File: src/rtl/fifo_buffer_pkg.sv
// rtl/fifo_buffer_pkg.sv - shared defaults and width helper for the fifo buffer
package fifo_buffer_pkg;

   localparam int FIFO_DEF_DATA_W = 8;
   localparam int FIFO_DEF_DEPTH  = 16;

   // Smallest r with 2**r >= value; DEPTH is a power of two, so this is exact.
   function automatic int fifo_log2(input int value);
      int r;
      r = 0;
      while ((1 << r) < value) r++;
      return r;
   endfunction

endpackage

File: src/rtl/fifo_ptr_ctrl.sv
// rtl/fifo_ptr_ctrl.sv - pointers, occupancy, status flags and sticky errors for fifo_buffer
module fifo_ptr_ctrl import fifo_buffer_pkg::*; #(
   parameter int DEPTH     = FIFO_DEF_DEPTH,
   parameter int AFULL_TH  = DEPTH - 2,
   parameter int AEMPTY_TH = 2,
   localparam int AW       = fifo_log2(DEPTH)
) (
   input  logic          clk,
   input  logic          rst_n,
   input  logic          wr_en,
   input  logic          rd_en,
   output logic          wr_acc,
   output logic          rd_acc,
   output logic [AW-1:0] wr_ptr,
   output logic [AW-1:0] rd_ptr,
   output logic [AW:0]   count,
   output logic          full,
   output logic          empty,
   output logic          almost_full,
   output logic          almost_empty,
   output logic          overflow,
   output logic          underflow
);

   localparam int        CW        = AW + 1;
   localparam logic [AW:0] DEPTH_C  = CW'(DEPTH);
   localparam logic [AW:0] AFULL_C  = CW'(AFULL_TH);
   localparam logic [AW:0] AEMPTY_C = CW'(AEMPTY_TH);

   logic [AW:0] count_nxt;

   // A write into a full FIFO is fine when a read frees a slot on the same edge.
   assign rd_acc = rd_en && !empty;
   assign wr_acc = wr_en && (!full || rd_en);

   always_comb begin
      count_nxt = count;
      if (wr_acc && !rd_acc)
         count_nxt = count + 1'b1;
      else if (rd_acc && !wr_acc)
         count_nxt = count - 1'b1;
   end

   always_ff @(posedge clk or negedge rst_n) begin
      if (!rst_n) begin
         wr_ptr       <= '0;
         rd_ptr       <= '0;
         count        <= '0;
         full         <= 1'b0;
         empty        <= 1'b1;
         almost_full  <= 1'b0;
         almost_empty <= 1'b1;
         overflow     <= 1'b0;
         underflow    <= 1'b0;
      end else begin
         if (wr_acc) wr_ptr <= wr_ptr + 1'b1;
         if (rd_acc) rd_ptr <= rd_ptr + 1'b1;
         count        <= count_nxt;
         full         <= (count_nxt == DEPTH_C);
         empty        <= (count_nxt == '0);
         almost_full  <= (count_nxt >= AFULL_C);
         almost_empty <= (count_nxt <= AEMPTY_C);
         if (wr_en && full && !rd_en) overflow  <= 1'b1;
         if (rd_en && empty)          underflow <= 1'b1;
      end
   end

endmodule

File: src/rtl/fifo_buffer.sv
// rtl/fifo_buffer.sv - single-clock synchronous FIFO with registered read port
module fifo_buffer import fifo_buffer_pkg::*; #(
   parameter int DATA_W    = FIFO_DEF_DATA_W,
   parameter int DEPTH     = FIFO_DEF_DEPTH,
   parameter int AFULL_TH  = DEPTH - 2,
   parameter int AEMPTY_TH = 2,
   localparam int AW       = fifo_log2(DEPTH)
) (
   input  logic              clk,
   input  logic              rst_n,
   input  logic              wr_en,
   input  logic [DATA_W-1:0] wr_data,
   input  logic              rd_en,
   output logic [DATA_W-1:0] rd_data,
   output logic              rd_valid,
   output logic              full,
   output logic              empty,
   output logic              almost_full,
   output logic              almost_empty,
   output logic [AW:0]       count,
   output logic              overflow,
   output logic              underflow
);

   logic              wr_acc;
   logic              rd_acc;
   logic [AW-1:0]     wr_ptr;
   logic [AW-1:0]     rd_ptr;
   logic [DATA_W-1:0] mem [DEPTH];

   fifo_ptr_ctrl #(
      .DEPTH     (DEPTH),
      .AFULL_TH  (AFULL_TH),
      .AEMPTY_TH (AEMPTY_TH)
   ) u_ptr_ctrl (
      .clk          (clk),
      .rst_n        (rst_n),
      .wr_en        (wr_en),
      .rd_en        (rd_en),
      .wr_acc       (wr_acc),
      .rd_acc       (rd_acc),
      .wr_ptr       (wr_ptr),
      .rd_ptr       (rd_ptr),
      .count        (count),
      .full         (full),
      .empty        (empty),
      .almost_full  (almost_full),
      .almost_empty (almost_empty),
      .overflow     (overflow),
      .underflow    (underflow)
   );

   // Storage is deliberately not reset; empty gates every read of a stale slot.
   always_ff @(posedge clk) begin
      if (wr_acc) mem[wr_ptr] <= wr_data;
   end

   // On a full read+write both pointers match; the read still sees the old word.
   always_ff @(posedge clk or negedge rst_n) begin
      if (!rst_n) begin
         rd_data  <= '0;
         rd_valid <= 1'b0;
      end else begin
         rd_valid <= rd_acc;
         if (rd_acc) rd_data <= mem[rd_ptr];
      end
   end

endmodule
File: config.mk
export PLATFORM = ihp-sg13g2
export DESIGN_NAME = fifo_buffer
export DESIGN_NICKNAME = d
export VERILOG_FILES = /design/src/rtl/fifo_buffer_pkg.sv /design/src/rtl/fifo_ptr_ctrl.sv /design/src/rtl/fifo_buffer.sv
export SDC_FILE = /design/constraint.sdc
export NUM_CORES = 1
export LEC_CHECK = 0
export CAP_MARGIN = 5
export CORE_ASPECT_RATIO = 0.7
export CORE_UTILIZATION = 40
export DETAILED_ROUTE_END_ITERATION = 12
export DONT_BUFFER_PORTS = 1
export PLACE_DENSITY_LB_ADDON = 0.15
export SYNTH_ARGS = -nofsm -noshare
export SYNTH_HDL_FRONTEND = slang
export SYNTH_SLANG_ARGS = --single-unit
File: constraint.sdc
create_clock -name clk -period 1.5 [get_ports clk]
set_input_delay 0.3 -clock clk [delete_from_list [all_inputs] [get_ports clk]]
set_output_delay 0.3 -clock clk [all_outputs]
set_load 0.03 [all_outputs]
== Word-level counts from Yosys, hierarchy flattened ==
Memories as Yosys holds them, arrays and structs flattened. A register that Yosys moved wholly into a read port is not among the register bits.
Cells that the tools add are included.

* Equal/unequal tests: 1
* Bitwise gates (word level): 0
* Add/subtract/negate cells: 4
* Div/mod/pow operators: 0
* Multiply operators: 0
* Multiplexer cells: 4
* $lt $le $gt $ge: 2
* Shift operators: 0
* Reductions and logical operators: 15

{| class="wikitable"
|+ Operators with widths
! kind !! number
|-
| two-way mux 5 bit || 2
|-
| adder 4 x 1 -> 4 bit (second input constant) || 2
|-
| logical AND 1 bit || 7
|-
| zero test 1 bit || 6
|-
| adder 5 x 1 -> 5 bit (second input constant) || 1
|-
| == test 5 bit (second input constant) || 1
|-
| greater-or-equal comparator 5 x 4 -> 1 bit (second input constant) || 1
|-
| <= comparator 5 x 2 -> 1 bit (second input constant) || 1
|-
| zero test 5 bit || 1
|-
| subtractor 5 x 1 -> 5 bit (second input constant) || 1
|-
| two-way mux 1 bit || 2
|-
| logical OR 1 bit || 1
|}

* Bits in latches: 0
* Flip-flop bits (word level): 20
* Bits in writable memories: 128
* Memories: 1
* Memory bits (read-only): 0
* Logic and storage cells: 37
* Output and inout port bits: 20
* Input port bits: 12

{| class="wikitable"
|+ Memories
! memory !! depth !! bits a word !! rd ports !! clocked after memory_dff !! wr ports !! line !! RTL
|-
| mem || 16 || 8 || 1 || 1 || 1 || fifo_buffer.sv:29 || <nowiki>logic [DATA_W-1:0] mem [DEPTH];</nowiki>
|}

== Logic depth before layout (Yosys ltp) ==
Gate-level depths: netlist (run 1).

* Depth after elaboration: 8
* Depth in mapped cells: 7
* Gate-level depth less buffers: 6

== Hierarchy ==
From an unflattened synthesis (run 1), not the netlist that was laid out.

* Cells, all modules: 541
* Area total of the unflattened synthesis: 13,600.6 sq um

{| class="wikitable"
|+ Modules (own cells, without submodules)
! module !! area an instance (sq um) !! cells an instance !! seq. area each (sq um) !! instances
|-
| fifo_buffer || 11,835.2 || 444 || 6,711.5 || 1
|-
| fifo_ptr_ctrl || 1,765.4 || 97 || 930.8 || 1
|}

== Worst setup path after synthesis (run 1) ==
OpenSTA, ideal clock, no wires.

* Kind: input to register
* Start: in rd_en
* End: mem mem[3][0] (netlist bit)
* Data required time: 1,378 ps
* Library setup time: 122 ps
* Buffers on the path: 2
* Path slack: 356 ps
* Arrival: 1,021 ps
* Cell stages on the path: 7
* Path through: nand2b_1 nand3_1 or2_1 buf_4 nor2b_2 buf_4 mux2_1

* Cells in the longest elaborated chain, start to end: 4

{| class="wikitable"
|+ Ends and longest elaborated chain
! element !! line !! RTL
|-
| start: declaration || fifo_buffer.sv:13 || <nowiki>input logic rd_en,</nowiki>
|-
| logical OR 1 bit || fifo_ptr_ctrl.sv:34 || <nowiki>assign wr_acc = wr_en && (!full || rd_en);</nowiki>
|-
| logical AND 1 bit || fifo_ptr_ctrl.sv:34 ||
|-
| two-way mux 1 bit || fifo_buffer.sv:55 || <nowiki>if (wr_acc) mem[wr_ptr] <= wr_data;</nowiki>
|-
| two-way mux 1 bit (not written as such) || fifo_buffer.sv:55 ||
|-
| end: declaration || fifo_buffer.sv:29 ||
|}

No other way between the ends.

== Worst setup path in the final report (run 1) ==
* Start: reg u_ptr_ctrl.wr_ptr[2]
* End: mem mem[7][6] (netlist bit)

{| class="wikitable"
|+ RTL lines
! element !! line !! RTL
|-
| start: declaration || fifo_ptr_ctrl.sv:14 || <nowiki>output logic [AW-1:0] wr_ptr,</nowiki>
|-
| start signal: assignment || fifo_ptr_ctrl.sv:56 || <nowiki>if (wr_acc) wr_ptr <= wr_ptr + 1'b1;</nowiki>
|}

Straight into the memory's write port.

==> out/qor.csv, run 1 <==
stage,metric,value,unit
global_routing,grt_pass1_wl,36300,µm
synth,synthMuxAreaShare,26.7,%
pwr,swShare,22.2,%
cts,hold_buffers,0,
sta,finClkSkew,0.00680,ns
run_status,failed_checks,fanout limit,
pwr,power.density,1150,nW/µm²
die,die_y,190,µm
place,place_area,14200,µm²
place,port_buffers,0,
sta,grt_setup_unrepaired,false,
synth,synth_comb_area_leader,multiplexers,
sta,slew_viol_final,0,
cts,cts-buffers-inserted,49,
cts,clock-sinks,156,
global_routing,grt_pass1_vias,4933,
layout,drive_gt1_share,11.2,%
job,cap_viol_max_count,0,
place,placedCellCount,669,
routing,drt-initial-drc-count,120,
routing,wl,23700,µm
synth,synth_ff_type,dfrbpq_1,
die,start_util,41.0,%
sta,timing.final.crit_share,89.8,%
layout,final_nets,732,
setup_path,worst-path-max-fanout,6,
setup_path,ff2ff_setup_slack,0.15,ns
setup_path,worstSetupEndpointType,flop,
synth,netlist_instances,559,
cts,clk_latency,0.37,ns
layout,final_core_util,47.3,%
synth,synth_cell_types,34,
setup_path,ff2ff_path_depth,6,
sta,whs,0.0327,ns
cts,clk_pin_slew,0.03,ns
synth,synth.top_cell.area_share,56.0,%
global_routing,grt_max_degree,29,
synth,synth-xor-area-share,1.17,%
sta,max-slew-margin-rel,88.1,%
synth,synthTopCellsByArea,"dfrbpq_1 56%, mux2_1 20%, mux4_1 7.0%",
pwr,pwr-share-seq,51.7,%
setup_path,r2r_end,mem[7][6]$_DFFE_PP_,
die,die_x,256,µm
synth,synth_warnings,1,
cts,ctsResizeCount,0,
synth,synth_seq_cells,156,
place,gp_congestion,0.446,
pwr,comb_power_share,23.1,%
setup_path,worstSetupPathType,flop to flop,
setup_path,worstPathRequired,1.75,ns
sta,clock.fmax,0.742,GHz
layout,final_cell_count_no_fill,722,
synth,synth-compound-area-share,2.75,%
pwr,switchingPower,0.00402,W
pwr,internal_power,0.0141,W
pwr,leakage,1210,nW
sta,tightest_slew,0.299,ns
routing,drc,0,
die,dieArea,48500,µm²
setup_path,start_kind,flop,
sta,hold_viol_final,0,
sta,tns,0,ns
synth,synth-seq-area-share,56.0,%
global_routing,grt_use_total,6.69,%
routing,drtAntennaViolNets,0,
sta,min_period,1.35,ns
global_routing,overflow,0,
cts,cts_tree,built,
synth,synth_area_per_cell,24.4,µm²
sta,drv_fanout,1,
layout,antenna_cells,0,
synth,synthSimpleGateAreaFrac,7.59,%
die,fp-row-count,40,
die,io_pins,32,
die,core_area,33300,µm²
global_routing,antenna_found_initial,0,
synth,syn_area,13600,µm²
hold_path,hold_class,input pin to async pin,
routing,vias,4430,
cts,htreeDepth,5,
cts,cts_setup_buffers,0,
layout,area_growth,15.4,%
synth,synth_area_leader_cell,dfrbpq_1,
pwr,p_clk_share,25.3,%
die,nWellTaps,0,
cts,cts_root_buffer,buf_8,
routing,drtPass1Iterations,4,
routing,avgViaCountPerCell,6.14,
sta,finalSetupViolations,0,
place,dpl.hpwl,16800,µm
run_status,status,finished with violations,
setup_path,reg2reg_from,u_ptr_ctrl.wr_ptr[2]$_DFFE_PN0P_,
pwr,peakVddDrop,11.3,mV
routing,avgRoutedWirePerCell,32.9,µm
cts,clockBufferDepth,3,
setup_path,crit_arrival,1.59,ns
layout,final_area,15800,µm²
Yosys cell counts (3+ instances only):
library cell	n
dfrbpq_1	156
mux2_1	147
mux4_1	25
buf_1	22
o21ai_1	17
buf_2	16
nand2b_1	13
nand3_1	13
nor2_1	13
nand2_1	12
nor2b_1	12
a22oi_1	11
buf_4	11
buf_8	11
nor3_1	11
inv_1	10
xnor2_1	9
nor4_1	8
a21oi_1	7
and2_1	6
nor2_2	4
a21o_1	3
or2_1	3
or3_1	3
worst max-delay path, cell delays in order, from the launching register on:
cell and delay (ns):
dfrbpq_1 0.24, inv_1 0.13, nor4_2 0.22, nand2_1 0.15, nor2_2 0.08, buf_1 0.19
mux2_1 0.21
flip-flops by register name (all words and copies together), names as in the netlist, 4 cells and up:
| register | cells |
|---|---|
| u_ptr_ctrl.rd_ptr | 4 |
| u_ptr_ctrl.wr_ptr | 4 |
| rd_data | 8 |
| mem | 128 |
| u_ptr_ctrl.count | 5 |
stage by stage:
stage | worst slack, ns | total power, W
final | 0.153 | 0.0181
after global routing | 0.0514 | 0.0189
after CTS | 0.176 | 0.0182
after detailed placement | 0.169 | 0.0136
after global placement | 0.179 | 0.0135
after floorplan | 0.356 | 0.0127
final cells by class:
cell class,count,area (µm²)
fill,1817,17600
sequential,156,7640
multi-input combinational,331,5210
clock buffer,49,1500
tie,128,929
timing repair buffer,43,385
inverter,11,65.3
clock inverter,4,21.8
worst max-delay path by stage:
stage	slack (ns)	end	start	depth (start not counted)
2_1_floorplan	0.36	mem[3][0]$_DFFE_PP_	rd_en	7
3_3_place_gp	0.18	mem[1][5]$_DFFE_PP_	rd_en	6
3_5_place_dp	0.17	mem[15][5]$_DFFE_PP_	rd_en	5
4_1_cts	0.18	mem[7][3]$_DFFE_PP_	u_ptr_ctrl.wr_ptr[2]$_DFFE_PN0P_	6
5_1_grt	0.05	mem[7][3]$_DFFE_PP_	u_ptr_ctrl.wr_ptr[2]$_DFFE_PN0P_	6
6_report	0.15	mem[7][6]$_DFFE_PP_	u_ptr_ctrl.wr_ptr[2]$_DFFE_PN0P_	6
power groups by stage:
stage          Clock (W)  Sequential, W  Combinational, W
2_1_floorplan          0        0.00900           0.00372
6_report         0.00457        0.00935           0.00417
3_3_place_gp           0        0.00937           0.00414
3_5_place_dp           0        0.00941           0.00419
4_1_cts          0.00463        0.00937           0.00423
5_1_grt          0.00482        0.00952           0.00457
layer usage:
layer | global-route usage [%] | part of all wire, % | vias to the layer above | wire length, µm
Metal5 | 0 | 0 | - | 0
Metal4 | 0.0358 | 0.83 | 0 | 198
Metal3 | 12.2 | 50 | 45 | 11800
Metal2 | 14.8 | 50 | 2049 | 11800
Metal1 | - | - | 2336 | -
cells by family (layout without fill, tap and decap cells):
logic type,Yosys count,in the layout
other,1,128
multiplexers,173,173
AND/OR/NAND/NOR,109,109
buffers and inverters,71,107
flip-flops,156,156
XOR/XNOR,11,11
AO/OA/AOI/OAI,38,38
cells in the final DEF (no fill, tap or decap), types with 3 or more instances in the layout:
cell	count
a21o_1	3
a21oi_1	7
a22oi_1	11
and2_1	6
buf_1	25
buf_16	16
buf_2	14
buf_8	35
dfrbpq_1	156
inv_1	14
mux2_1	147
mux4_1	25
nand2_1	12
nand2b_1	13
nand3_1	13
nor2_1	13
nor2_2	4
nor2b_1	12
nor3_1	11
nor4_1	8
o21ai_1	17
or2_1	3
or3_1	3
tiehi	128
xnor2_1	9
Power figures use the tool's default switching activity.
==> run 2: changes to the inputs <==
==> constraint.sdc (replaced) <==
create_clock -name clk -period 1.65 [get_ports clk]
set_input_delay 0.33 -clock clk [delete_from_list [all_inputs] [get_ports clk]]
set_output_delay 0.33 -clock clk [all_outputs]
set_load 0.03 [all_outputs]
==> out/qor.csv, run 2 (same netlist as run 1, synthesis figures left out) <==
stage,metric,value,unit
run_status,status,finished with violations,
run_status,failed_checks,fanout limit,
sta,tightest_slew,0.332,ns
sta,tns,0,ns
die,core_area,33300,µm²
layout,final_core_util,47.1,%
sta,clock.fmax,0.734,GHz
routing,wl,23800,µm
die,fp-row-count,40,
routing,avgRoutedWirePerCell,33.3,µm
sta,finClkSkew,0.00612,ns
layout,area_growth,15.0,%
setup_path,worstSetupEndpointType,flop,
layout,drive_gt1_share,10.9,%
die,die_y,190,µm
cts,clk_pin_slew,0.03,ns
sta,hold_viol_final,0,
routing,drt-initial-drc-count,131,
setup_path,worst-path-max-fanout,8,
layout,reg.largest.list,"mem: 128 flops, rd_data: 8 flops, u_ptr_ctrl.count: 5 flops",
pwr,switchingPower,0.00363,W
pwr,peakVddDrop,9.30,mV
place,gp_congestion,0.436,
global_routing,grt_max_degree,29,
routing,vias,4333,
routing,drtAntennaViolNets,0,
layout,final_cell_mix,"156 x dfrbpq_1, 147 x mux2_1, 128 x tiehi",
global_routing,metal2_usage,14.5,%
global_routing,grt_pass1_vias,4868,
cts,cts_root_buffer,buf_8,
sta,slew_viol_final,0,
pwr,power.density,1050,nW/µm²
sta,min_period,1.36,ns
pwr,leakage,1220,nW
routing,drc,0,
setup_path,worstPathRequired,1.89,ns
layout,antenna_cells,0,
die,start_util,41.0,%
die,nWellTaps,0,
setup_path,start_kind,flop,
place,placedCellCount,661,
global_routing,grt_use_total,6.69,%
sta,max-slew-margin-rel,86.8,%
job,cap_viol_max_count,0,
cts,clockBufferDepth,3,
layout,final_common_cell,dfrbpq_1,
setup_path,worstSetupPathType,flop to flop,
routing,avgViaCountPerCell,6.07,
pwr,comb_power_share,22.8,%
place,port_buffers,0,
global_routing,grt_use_metal4,0,%
global_routing,overflow,0,
pwr,p_clk_share,25.2,%
cts,cts_tree,built,
global_routing,grt_util_metal3,12.4,%
layout,top_register,mem,
global_routing,busiest_layer,Metal2,
sta,finalSetupViolations,0,
cts,ctsResizeCount,0,
sta,drv_fanout,1,
cts,cts_setup_buffers,0,
layout,largest_reg_flops,128,
pwr,pwr-share-seq,51.9,%
place,dpl.hpwl,16900,µm
layout,final_cell_count_no_fill,714,
cts,cts-buffers-inserted,49,
routing,drtPass1Iterations,4,
pwr,swShare,22.2,%
cts,clock-sinks,156,
die,dieArea,48500,µm²
pwr,internal_power,0.0128,W
sta,timing.final.crit_share,82.5,%
cts,hold_buffers,0,
die,io_pins,32,
layout,final_nets,724,
cts,htreeDepth,5,
cts,clk_latency,0.37,ns
global_routing,grt_pass1_wl,36200,µm
global_routing,antenna_found_initial,0,
setup_path,crit_arrival,1.61,ns
sta,whs,0.0632,ns
die,die_x,256,µm
hold_path,hold_class,input pin to async pin,
sta,grt_setup_unrepaired,false,
run 2: cell count changes in the layout (fill, tap and decap cells not counted), sizes merged:
cell  previous run  this run
buf             92        84
run 2: power by group through the flow:
stage	combinational (W)	clock, W	sequential, W
after global routing	0.00410	0.00436	0.00868
after floorplan	0.00338	0	0.00818
final	0.00375	0.00414	0.00852
after CTS	0.00381	0.00418	0.00854
after global placement	0.00375	0	0.00854
after detailed placement	0.00378	0	0.00858
run 2: layout make-up:
type                    count  area [µm²]
clock buffers              49        1500
repair buffers             35         327
tie cells                 128         929
clock inverters             4        21.8
flip-flops and latches    156        7640
fillers                  1817       17600
inverters                  11        65.3
multi-input cells         331        5210
run 2: worst max-delay path, cell delays in order (launching register included):
cell and delay (ns):
dfrbpq_1 0.23, buf_2 0.23, buf_1 0.21, mux4_1 0.26, a21oi_1 0.22, o21ai_1 0.09
run 2: stage by stage:
| stage | power (W) | cell area, µm² | worst slack [ns] |
|---|---|---|---|
| 2_1_floorplan | 0.0116 | 14600 | 0.476 |
| 3_3_place_gp | 0.0123 | 14200 | 0.198 |
| 3_5_place_dp | 0.0124 | 14200 | 0.202 |
| 4_1_cts | 0.0165 | 15700 | 0.307 |
| 5_1_grt | 0.0171 | 15700 | 0.208 |
| 6_report | 0.0164 | 15700 | 0.288 |
run 2: worst paths after layout:
path                                                  start                         endpoint  slack, ns  cells after the start
max                        u_ptr_ctrl.rd_ptr[0]$_DFFE_PN0P_           rd_data[1]$_DFFE_PN0P_       0.29                      5
min reg2reg                             mem[1][2]$_DFFE_PP_              mem[1][2]$_DFFE_PP_       0.31                      1
min in group clk                                 wr_data[0]              mem[5][0]$_DFFE_PP_       0.09                      1
max in group asynchronous                             rst_n           rd_data[4]$_DFFE_PN0P_       1.56                      0
max reg2reg                u_ptr_ctrl.rd_ptr[0]$_DFFE_PN0P_           rd_data[1]$_DFFE_PN0P_       0.29                      5
min                                                   rst_n  u_ptr_ctrl.overflow$_DFFE_PN0P_       0.06                      0
run 2: per-layer routing:
layer | wire (µm) | up-vias
Metal5 | 45 | -
Metal4 | 116 | 2
Metal3 | 11900 | 34
Metal2 | 11700 | 1981
Metal1 | - | 2316
==> run 3: changes to the inputs <==
==> constraint.sdc (replaced) <==
create_clock -name clk -period 1.35 [get_ports clk]
set_input_delay 0.27 -clock clk [delete_from_list [all_inputs] [get_ports clk]]
set_output_delay 0.27 -clock clk [all_outputs]
set_load 0.03 [all_outputs]
==> out/qor.csv, run 3 (same netlist as run 1, synthesis figures left out) <==
stage,metric,value,unit
cts,cts-buffers-inserted,49,
place,dpl.hpwl,17300,µm
routing,drc,0,
die,die_y,190,µm
pwr,total_power,0.0202,W
setup_path,worstSetupEndpointType,flop,
place,port_buffers,0,
sta,tns,0,ns
routing,highest_layer,Metal4,
routing,drtPass1Iterations,4,
pwr,power.density,1270,nW/µm²
cts,clockBufferDepth,3,
setup_path,worstPathRequired,1.60,ns
pwr,peakVddDrop,13.2,mV
run_status,failed_checks,fanout limit,
setup_path,crit_path_top_delay_cell,dfrbpq_1,
routing,metal2_length,12200,µm
die,die_x,256,µm
sta,timing.final.crit_share,91.6,%
cts,cts_root_buffer,buf_8,
routing,wl,24000,µm
die,start_util,41.0,%
layout,antenna_cells,0,
cts,cts_tree,built,
die,io_pins,32,
global_routing,antenna_found_initial,0,
routing,avgViaCountPerCell,6.09,
run_status,status,finished with violations,
hold_path,hold_class,input pin to async pin,
sta,max-slew-margin-rel,89.4,%
setup_path,crit_arrival,1.48,ns
cts,cts_setup_buffers,0,
layout,drive_gt1_share,12.7,%
setup_path,crit_family,simple AND/OR/NAND/NOR gates,
global_routing,grt_pass1_vias,4904,
sta,clock.fmax,0.809,GHz
place,gp_congestion,0.440,
die,dieArea,48500,µm²
setup_path,worst-path-max-fanout,6,
setup_path,cpPeakStageDelay,0.24,ns
setup_path,start_kind,flop,
routing,drt-initial-drc-count,130,
setup_path,worstPathCellList,inv_1 -> nor4_2 -> nand2_1 -> nor2_2 -> buf_1 -> mux2_1,
sta,finalSetupViolations,0,
layout,final_area,15900,µm²
layout,nFillCells,1798,
cts,clk_latency,0.37,ns
global_routing,overflow,0,
setup_path,ff2ff_path_depth,6,
routing,dr_wl_metal4,136,µm
setup_path,worstSetupPathType,flop to flop,
place,place_area,14400,µm²
routing,dr_wl_metal3,11700,µm
job,cap_viol_max_count,0,
global_routing,grt_max_degree,28,
cts,ctsResizeCount,0,
setup_path,ff2ff_setup_slack,0.11,ns
die,fp-row-count,40,
cts,clk_pin_slew,0.03,ns
setup_path,r2r_end,mem[7][0]$_DFFE_PP_,
global_routing,grt_pass1_wl,36400,µm
sta,slew_viol_final,0,
layout,final_nets,737,
sta,grt_setup_unrepaired,false,
cts,clock-sinks,156,
sta,tightest_slew,0.265,ns
routing,avgRoutedWirePerCell,33.1,µm
die,nWellTaps,0,
cts,htreeDepth,5,
pwr,leakage,1210,nW
sta,hold_viol_final,0,
layout,multi_input_area,5210,µm²
layout,final_cell_mix,"156 x dfrbpq_1, 147 x mux2_1, 128 x tiehi",
routing,vias,4424,
setup_path,critical_path_buf_inv_count,2,
die,core_area,33300,µm²
layout,top_register,mem,
layout,final_core_util,47.8,%
setup_path,reg2reg_from,u_ptr_ctrl.wr_ptr[2]$_DFFE_PN0P_,
layout,final-seq-area,7640,µm²
layout,area_growth,16.6,%
sta,min_period,1.24,ns
cts,hold_buffers,1,
layout,reg.largest.list,"mem: 128 flops, rd_data: 8 flops, u_ptr_ctrl.count: 5 flops",
sta,finClkSkew,0.00404,ns
routing,drtAntennaViolNets,0,
global_routing,grt_use_total,6.69,%
layout,largest_reg_flops,128,
layout,final_common_cell,dfrbpq_1,
sta,drv_fanout,1,
-- run 3: how the worst max path moves through the flow --
stage                                          start                endpoint  slack [ns]  depth (start not counted)
detailed placement                             rd_en    mem[15][5]$_DFFE_PP_        0.07                          5
finish              u_ptr_ctrl.wr_ptr[2]$_DFFE_PN0P_     mem[7][0]$_DFFE_PP_        0.11                          6
CTS                 u_ptr_ctrl.rd_ptr[0]$_DFFE_PN0P_  rd_data[6]$_DFFE_PN0P_        0.10                          7
floorplan                                      rd_en     mem[3][0]$_DFFE_PP_        0.24                          7
global placement                               rd_en    mem[15][5]$_DFFE_PP_        0.08                          5
global route        u_ptr_ctrl.wr_ptr[1]$_DFFE_PN0P_    mem[10][6]$_DFFE_PP_       0.004                          5
-- run 3: worst register-to-register path, stage by stage, from the launching register on --
cell and delay [ns]:
dfrbpq_1 0.24, inv_1 0.12, nor4_2 0.20, nand2_1 0.14, nor2_2 0.07, buf_1 0.16, mux2_1 0.19
-- run 3: power by group --
group	internal (W)	switching, W	total (W)
Combinational	0.00294	0.00184	0.00478
Clock	0.00352	0.00155	0.00507
Sequential	0.00928	0.00109	0.0104
Total	0.0157	0.00448	0.0202
-- run 3: per-stage QoR --
step,instances,setup slack (ns),hold slack [ns]
CTS,726,0.104,0.00810
floorplan,686,0.236,0.298
global route,727,0.00435,0.00280
finish,727,0.114,0.00933
detailed placement,672,0.0664,0.310
global placement,672,0.0774,0.308
-- run 3: final cells by class --
cell class	count	share of cell area, %
Sequential cell	156	48.0
Multi-Input combinational cell	331	32.7
Clock inverter	4	0.137
Clock buffer	49	9.45
Timing Repair Buffer	48	3.41
Inverter	11	0.410
Tie cell	128	5.84
-- run 3: per-layer routing --
layer	global-route usage (%)	vias up
Metal1	-	2346
Metal2	15.2	2050
Metal3	11.9	28
Metal4	0	0
Metal5	0	-
